### config.mk
export PLATFORM = asap7
export DESIGN_NAME = ram_port_arbiter
export DESIGN_NICKNAME = d
export VERILOG_FILES = /design/src/rtl/ram_port_arbiter.sv
export SDC_FILE = /design/constraint.sdc
export NUM_CORES = 1
export LEC_CHECK = 0
export BUFFER_PORTS_ARGS = -buffer_cell BUFx4_ASAP7_75t_R
export CORE_MARGIN = 2.5
export CORE_UTILIZATION = 45
export CORNER = WC
export CTS_CLUSTER_DIAMETER = 15
export DETAILED_ROUTE_END_ITERATION = 6
export PLACE_DENSITY = 0.77
export SYNTH_ARGS = -nofsm -noshare
export SYNTH_HDL_FRONTEND = slang
export SYNTH_SLANG_ARGS = --single-unit
### constraint.sdc
# times in ps, capacitances in fF
create_clock -name clk -period 430 [get_ports clk]
set_input_delay 0 -clock clk [delete_from_list [all_inputs] [get_ports clk]]
set_output_delay 0 -clock clk [all_outputs]
set_load 0.5 [all_outputs]
### src/rtl/ram_port_arbiter.sv
// ram_port_arbiter: round-robin share of one single-port word RAM between fetch and load/store ports
module ram_port_arbiter #(
  parameter int ADDR_WIDTH = 16
) (
  input  logic                  clk,
  input  logic                  rst,
  input  logic                  if_req_valid,
  output logic                  if_req_ready,
  input  logic [31:0]           if_req_addr,
  output logic                  if_rsp_valid,
  input  logic                  if_rsp_ready,
  output logic [31:0]           if_rsp_data,
  output logic                  if_rsp_err,
  input  logic                  d_req_valid,
  output logic                  d_req_ready,
  input  logic                  d_req_we,
  input  logic [2:0]            d_req_funct3,
  input  logic [31:0]           d_req_addr,
  input  logic [31:0]           d_req_wdata,
  output logic                  d_rsp_valid,
  input  logic                  d_rsp_ready,
  output logic [31:0]           d_rsp_rdata,
  output logic                  d_rsp_err,
  output logic                  ram_wr_en,
  output logic [3:0]            ram_wr_strobe,
  output logic [ADDR_WIDTH-1:0] ram_addr,
  output logic [31:0]           ram_data_in,
  input  logic [31:0]           ram_data_out
);
  localparam int HI = ADDR_WIDTH + 2;
  logic last_grant;
  logic if_elig, d_elig, g_if, g_d, if_err, d_err, is_h, is_w, d_ok, wr, sgn;
  logic [7:0] b_lane;
  logic [15:0] h_lane;
  logic [31:0] ld;
  always_comb begin
    if_elig = ~rst & if_req_valid & (~if_rsp_valid | if_rsp_ready);
    d_elig = ~rst & d_req_valid & (~d_rsp_valid | d_rsp_ready);
    g_if = if_elig & (~d_elig | last_grant);
    g_d = d_elig & ~g_if;
    if_req_ready = g_if;
    d_req_ready = g_d;
    if_err = (|if_req_addr[1:0]) | (|if_req_addr[31:HI]);
    is_h = d_req_funct3[1:0] == 2'b01;
    is_w = d_req_funct3 == 3'b010;
    d_err = (d_req_funct3 == 3'b011) | (&d_req_funct3[2:1]) | (d_req_we & d_req_funct3[2])
          | (is_h & d_req_addr[0]) | (is_w & |d_req_addr[1:0]) | (|d_req_addr[31:HI]);
    d_ok = g_d & ~d_err;
    wr = d_ok & d_req_we;
    ram_wr_en = wr;
    ram_addr = (g_if & ~if_err) ? if_req_addr[HI-1:2] : d_ok ? d_req_addr[HI-1:2] : '0;
    ram_wr_strobe = ~wr ? 4'b0000 : is_w ? 4'b1111
                  : is_h ? 4'b0011 << {d_req_addr[1], 1'b0} : 4'b0001 << d_req_addr[1:0];
    ram_data_in = ~wr ? 32'h0 : is_w ? d_req_wdata
                : is_h ? {2{d_req_wdata[15:0]}} : {4{d_req_wdata[7:0]}};
    b_lane = ram_data_out[{d_req_addr[1:0], 3'b000} +: 8];
    h_lane = ram_data_out[{d_req_addr[1], 4'b0000} +: 16];
    sgn = ~d_req_funct3[2];
    ld = is_w ? ram_data_out : is_h ? {{16{sgn & h_lane[15]}}, h_lane} : {{24{sgn & b_lane[7]}}, b_lane};
  end
  always_ff @(posedge clk) begin
    if (rst) begin
      last_grant <= 1'b1;
      if_rsp_valid <= 1'b0;
      if_rsp_data <= '0;
      if_rsp_err <= 1'b0;
      d_rsp_valid <= 1'b0;
      d_rsp_rdata <= '0;
      d_rsp_err <= 1'b0;
    end else begin
      if (g_if | g_d) last_grant <= g_d;
      if (g_if) begin
        if_rsp_valid <= 1'b1;
        if_rsp_data <= if_err ? 32'h0 : ram_data_out;
        if_rsp_err <= if_err;
      end else if (if_rsp_ready) if_rsp_valid <= 1'b0;
      if (g_d) begin
        d_rsp_valid <= 1'b1;
        d_rsp_rdata <= (d_err | d_req_we) ? 32'h0 : ld;
        d_rsp_err <= d_err;
      end else if (d_rsp_ready) d_rsp_valid <= 1'b0;
    end
  end
endmodule

==> results of run 1 <==
## metal layers
| metal | GRT usage | up-vias |
|---|---|---|
| M1 | - | 2691 |
| M7 | 0 | - |
| M3 | 0.178 | 576 |
| M6 | 0 | 0 |
| M2 | 0.167 | 3577 |
| M5 | 0.0468 | 0 |
| M4 | 0.0972 | 136 |
## worst reg2reg max path, delay by kind of cell, from the launching register on
family	cells	stage delay, ps
simple gates	3	134
buf+inv	2	73
compound gates	2	109
flops	1	96
## cells in the final DEF, fill, tap and decap left out, types with 30 or more instances in the layout
cell and count:
AND2x2 50, AND3x1 35, AO21x1 44, AO22x1 30
AO32x1 31, BUFx2 70, BUFx4 225, BUFx4f 36
DFFHQNx1 69, INVx1 82, NOR2x1 35, OA21x2 61
## path summary, 6_finish.rpt
path	startpoint	end	slack [ps]	cells after the start
worst max register to register	d_rsp_valid$_SDFFE_PP0P_	if_rsp_data[8]$_SDFFE_PP0P_	-2	7
worst max-delay path	d_rsp_valid$_SDFFE_PP0P_	ram_addr[0]	-27	6
worst min-delay path	if_req_valid	last_grant$_SDFFE_PP1P_	4	5
worst min register to register	d_rsp_rdata[29]$_SDFFE_PP0P_	d_rsp_rdata[29]$_SDFFE_PP0P_	108	2
## what timing repair did
action	CTS	global route
endpoints found under the hold margin	53	8
hold buffers	43	8
pin swaps	22	7
setup buffers	9	1
setup endpoints to repair	54	94
resized for setup	80	3
gates cloned	3	1
## state kept, by name (all words and copies together), names as in the netlist
signal / count
d_rsp_err: 1
if_rsp_err: 1
if_rsp_data: 32
if_rsp_valid: 1
last_grant: 1
d_rsp_valid: 1
d_rsp_rdata: 32
## through the flow
step / hold WS [ps] / utilization / area, um2
3_5_place_dp: 36.2 / 0.632 / 95.8
5_1_grt: -0.361 / 0.686 / 104
6_report: 4.05 / 0.686 / 104
4_1_cts: 0.491 / 0.682 / 103
2_1_floorplan: -7.00 / - / 70.5
3_3_place_gp: 36.3 / 0.632 / 95.8
## logic make-up (layout without fill, tap and decap cells)
| kind of cell | count (synthesis) | count (layout) | synth area share |
|---|---|---|---|
| and+or+nand+nor | 175 | 175 | 0.236 |
| AOI/OAI and AO/OA | 214 | 215 | 0.345 |
| xor gates and xnor gates | 1 | 1 | 0.00228 |
| DFF | 69 | 69 | 0.286 |
| buffers and inverters | 154 | 444 | 0.132 |
## power by group through the flow
| stage | registers [mW] | logic [mW] | clock network, mW |
|---|---|---|---|
| after floorplan | 0.157 | 0.0445 | 0 |
| after global placement | 0.157 | 0.0791 | 0 |
| after detailed placement | 0.157 | 0.0800 | 0 |
| after CTS | 0.151 | 0.0871 | 0.112 |
| after global routing | 0.150 | 0.0925 | 0.116 |
| final | 0.151 | 0.0890 | 0.111 |
## layout make-up
type | count | area (um2)
multi-input cells | 391 | 41.3
fillers | 772 | 47.6
inverters | 84 | 3.73
clock buffers | 13 | 1.56
flip-flops and latches | 69 | 20.1
clock inverters | 3 | 0.292
repair buffers | 344 | 34.3
well taps | 90 | 2.62
==> key figures, run 1 <==
Power and ir drop
  – Pwr dens: about 3400 nW/um2
  – Total chip power: between 300 and 400 uW
  – Leak: between 1500 and 2000 nW
  – Sw frac: 0.271
  – Clock network fraction of design power: 0.316
  – P_int: roughly 250 uW
  – Peak VDD IR: between 0.001 and 0.0015 V
  – Reg power frac: 0.430
  – Switching power: between 90 and 100 uW
  – Comb power frac: 0.254

Floorplanning
  – Die H: around 18 um
  – # IOs: approximately 260
  – DIE AREA: approximately 300 um2
  – Die W: about 18 um
  – Cell Rows: 45
  – Initial Util: 0.465
  – Core area: between 150 and 200 um2

Yosys
  – Post-Syn Area per Cell: approximately 0.11 um2
  – Top post-synthesis cells by count: INVx1 (83), DFFHQNx1 (69), OA21x2 (61)
  – Post-Syn Nets: 751
  – Yosys top cell area share: 0.286
  – Post-synth top area cell: DFFHQNx1
  – Primary FF master, synth: DFFHQNx1
  – Sequential-to-total area share from yosys stat: 0.286
  – Post-Synthesis Cells: 613
  – Async SR Flop Fraction: 0
  – Distinct cells, synth: 32
  – Top-count cell post-synth: INVx1
  – Synth Cell Area: roughly 70 um2
  – Dominant cells by area after synthesis: DFFHQNx1 (29%), OA21x2 (8.8%), AND2x2 (6.2%), AO22x1 (6.0%), BUFx2 (5.9%)
  – Ys Warns: 1
  – Seq cells post-synth: just under 70

Outcome
  – Status: finished with violations
  – Failing checks: negative setup slack

STA
  – Slew Limit Headroom: 0.125
  – RSZ-0062 raised after global routing: yes
  – Final hold violations: 0
  – Final min period: 457 ps
  – Crit share post-route: 1.06
  – Worst Slack Setup Final: -27.1 ps
  – Endpoints failing setup: 56
  – Final setup skew: 5.53 ps
  – Fin Setup TNS: -848 ps
  – Worst Max-Slew Pin Slew: between 200 and 300 ps
  – Max Freq: around 2.2 GHz
  – Slew Limit Fails: 0

Route
  – Top sig layer: M5
  – Routed Antenna Nets: 0
  – WL M2: about 790 um
  – M3 WL post-DR: roughly 1.1 mm
  – Drt pass-1 iters: 4
  – WL/cell: roughly 2.6 um
  – DRC errors left: 0
  – Vias per cell: between 7 and 8
  – Initial DRC count: 197
  – Routed Wire Length: 2.59 mm
  – Detail Route M4 WL: about 530 um
  – Via count: 6980

Layout
  – Share of cells above drive strength 1: 0.577
  – Syn-to-layout area delta: 47.6%
  – Fin nets: 1037
  – Final std cells w/o fill: 994
  – ANT cells: 0

Critical path
  – CP Buf/Inv Count: 2
  – Worst Path Max Fanout: 7
  – CP max stage delay: just under 100 ps
  – WP data arrival: ~460 ps
  – CP delay by family, top: simple AND/OR/NAND/NOR gates
  – Data required, critical path: about 430 ps
  – CP Launch Type: flip-flop
  – Crit path capture type: primary output
  – Critical path type: reg2out
  – Crit-path cells: OA211x2, OR3x2, NOR3x2, BUFx6f, AO32x1, BUFx4f
  – Critical path's slowest cell: DFFHQNx1

Clock tree
  – Root Driver: BUFx4
  – # clock sinks: just under 70
  – Total CTS buffers: 9
  – Clock buffer depth: 2
  – Clk Latency, worst-skew pair: between 90 and 100 ps
  – CTS tree: done
  – Clk slew on worst S/H paths: between 30 and 40 ps
  – H-tree depth: 3

Global route
  – Largest net degree at the start of global routing: 66
  – GRT overflow: 0
  – First-pass GRT wire length: between 3 and 4 mm
  – Vias in the first global route: about 6700
  – Total GRT Usage: 0.0982

Place
  – Placement-stage worst setup slack: around 19 ps
  – DP HPWL: 2.08 mm
  – Placed Cells incl. Taps: 914
  – Final Wtd Congestion: between 0.5 and 0.6
  – I/O Buffers: between 200 and 300

Flow run
  – Maxcap violations: 0

Min path
  – Min-delay worst type: in2reg
Note: power is estimated with default switching activity, not from simulation.
==> inputs of run 2 (changes only) <==
TNS_END_PERCENT = 50   (was default)
==> run 2 against run 1 <==
  * The run still ends with negative setup slack unresolved
  * Combinational power barely moved
  * Sequential share of layout area barely moved
  * Sequential power barely moved
  * Design area rose by 0.25%
  * Maximum frequency rose by 0.16%
  * First-iteration DRC count fell by 4.1%
  * Critical path depth did not move
  * Critical path type unchanged
==> key figures, run 2 (synthesis results as in run 1) <==
Outcome
  – Status: finished with violations
  – Failing checks: negative setup slack

Critical path
  – Crit path capture type: primary output
  – Critical path's slowest cell: DFFHQNx1
  – Critical path type: reg2out
  – CP delay by family, top: simple AND/OR/NAND/NOR gates
  – Crit-path cells: OA211x2, OR3x2, NOR3x2, BUFx6f, AO32x1, BUFx4f
  – Worst path depth: 6 (unchanged)
  – CP Buf/Inv Count: 2 (unchanged)
  – WP data arrival: 456 ps (about the same)
  – CP Launch Type: flip-flop
  – Data required, critical path: 430 ps (about the same)
  – Worst Path Max Fanout: 7 (unchanged)
  – CP max stage delay: 96 ps (about the same)
  – Reg2reg path depth: 6 (-1)

STA
  – Worst Max-Slew Pin Slew: 281 ps (+1.16 ps)
  – Final setup skew: 5.18 ps (-0.349 ps)
  – Crit share post-route: 1.06 (-0.00167)
  – Slew Limit Fails: 0 (unchanged)
  – Fin Setup TNS: -754 ps (+94.1 ps)
  – Slew Limit Headroom: 0.121 (-0.00362)
  – Final hold violations: 0 (unchanged)
  – WHS: 4.13 ps (+0.0764 ps)
  – RSZ-0062 raised after global routing: yes
  – Worst Slack Setup Final: -26.3 ps (+0.718 ps)
  – Max Freq: 2.19 GHz (+0.16%)
  – Endpoints failing setup: 56 (unchanged)
  – Final min period: 456 ps (-0.718 ps)

Min path
  – Min-delay worst type: in2reg
  – Worst hold stages: 4 (-1)

Clock tree
  – # clock sinks: 69 (unchanged)
  – Clock buffer depth: 2 (unchanged)
  – H-tree depth: 3 (unchanged)
  – Clk Latency, worst-skew pair: 91 ps (about the same)
  – Total CTS buffers: 9 (unchanged)
  – Root Driver: BUFx4
  – CTS tree: done
  – Clk slew on worst S/H paths: 36 ps (+2 ps)

Floorplanning
  – Core area: 152 um2 (unchanged)
  – DIE AREA: 307 um2 (unchanged)
  – Initial Util: 0.465 (unchanged)
  – Die W: 17.5 um (unchanged)
  – Cell Rows: 45 (unchanged)
  – Die H: 17.5 um (unchanged)
  – # IOs: 261 (unchanged)

Place
  – DP HPWL: 2.08 mm (unchanged)
  – Placed inst area: 95.8 um2 (unchanged)
  – Final Wtd Congestion: 0.596 (unchanged)
  – Placed Cells incl. Taps: 914 (unchanged)
  – I/O Buffers: 260 (unchanged)
  – Placement-stage worst setup slack: 19.1 ps (unchanged)

Route
  – WL/cell: 2.59 um (-0.42%)
  – Routed Wire Length: 2.58 mm (-0.42%)
  – DRC errors left: 0 (unchanged)
  – Via count: 6947 (-0.47%)
  – Initial DRC count: 189 (-4.1%)
  – Vias per cell: 6.99 (-0.47%)
  – Drt pass-1 iters: 4 (unchanged)
  – Routed Antenna Nets: 0 (unchanged)

Flow run
  – Maxcap violations: 0 (unchanged)

Power and ir drop
  – Leak: 1810 nW (+1.1%)
  – Total chip power: 350 uW (about the same)
  – Peak VDD IR: 0.00141 V (about the same)
  – Pwr dens: 3360 nW/um2 (-0.27%)

Layout
  – Fin nets: 1037 (unchanged)
  – Final Cell Area: 104 um2 (+0.25%)
  – Seq. cell area: 20.1 um2 (unchanged)
  – Layout fillers: 771 (-0.13%)
  – Top flop regs: d_rsp_rdata: 32 flops, if_rsp_data: 32 flops
  – Commonest cells after routing, fill and taps aside: BUFx4 (225), INVx1 (82), BUFx2 (70)
  – Most common cell after layout, fill and taps aside: BUFx4
  – Syn-to-layout area delta: 47.9%
  – Final std cells w/o fill: 994 (unchanged)
  – Final Util: 0.688 (+0.00173)
  – Area occupied by multi-input gates: 41.3 um2 (about the same)
  – Share of cells above drive strength 1: 0.584 (+0.00664)
  – ANT cells: 0 (unchanged)

Global route
  – Largest net degree at the start of global routing: 66 (unchanged)
  – GRT overflow: 0 (unchanged)
  – Total GRT Usage: 0.0981 (about the same)
  – Vias in the first global route: 6698 (-0.089%)
  – First-pass GRT wire length: 3.74 mm (about the same)
run 2: changes by cell type in the layout (fill, tap and decap cells not counted):
| cell | change |
|---|---|
| AO22x1 | -6 |
| AO22x2 | +6 |
| BUFx12f | +1 |
| BUFx4f | -1 |
| BUFx6f | +1 |
| OA211x2 | -1 |
run 2: area by class of cell:
cell class | instances | share of cell area
clock inverter | 3 | 0.00280
clock buffer | 13 | 0.0150
multi-input combinational | 390 | 0.396
sequential | 69 | 0.193
tap | 90 | 0.0252
inverter | 84 | 0.0358
timing repair buffer | 345 | 0.332
run 2: final timing paths:
kind	slack [ps]	from	end
worst min register to register	109	d_rsp_rdata[29]$_SDFFE_PP0P_	d_rsp_rdata[29]$_SDFFE_PP0P_
worst max register to register	-5	d_rsp_valid$_SDFFE_PP0P_	d_rsp_rdata[19]$_SDFFE_PP0P_
worst min-delay path	4	ram_data_out[21]	if_rsp_data[21]$_SDFFE_PP0P_
worst max-delay path	-26	d_rsp_valid$_SDFFE_PP0P_	ram_addr[12]
run 2: metal layers:
layer  GRT usage  part of all wire  vias to the layer above  routed length, um
M3         0.177              0.42                      579               1080
M4        0.0972              0.21                      142                533
M7             0                 0                        -                  0
M1             -                 -                     2688                  -
M2         0.167              0.30                     3538                767
M5        0.0468             0.074                        0                192
M6             0                 0                        0                  0
run 2: repair_timing:
action,4_1_cts,5_1_grt
pin swaps,21,11
gates cloned,3,0
hold buffers,43,8
setup buffers,9,1
setup endpoints to repair,54,94
gates resized for setup,71,20
hold endpoints to repair,53,8
run 2: power by group:
| group | leakage (nW) | switching [mW] | internal, mW |
|---|---|---|---|
| combinational | 1600 | 0.0380 | 0.0493 |
| clock | 32.1 | 0.0563 | 0.0546 |
| sequential | 175 | 0.000563 | 0.150 |
| total | 1810 | 0.0949 | 0.254 |
run 2: worst min-delay path: cells and delay by family:
| family | cells | cell delay [ps] |
|---|---|---|
| AOI/OAI and AO/OA | 1 | 31 |
| buffers and inverters | 2 | 63 |
| and+or+nand+nor | 1 | 26 |
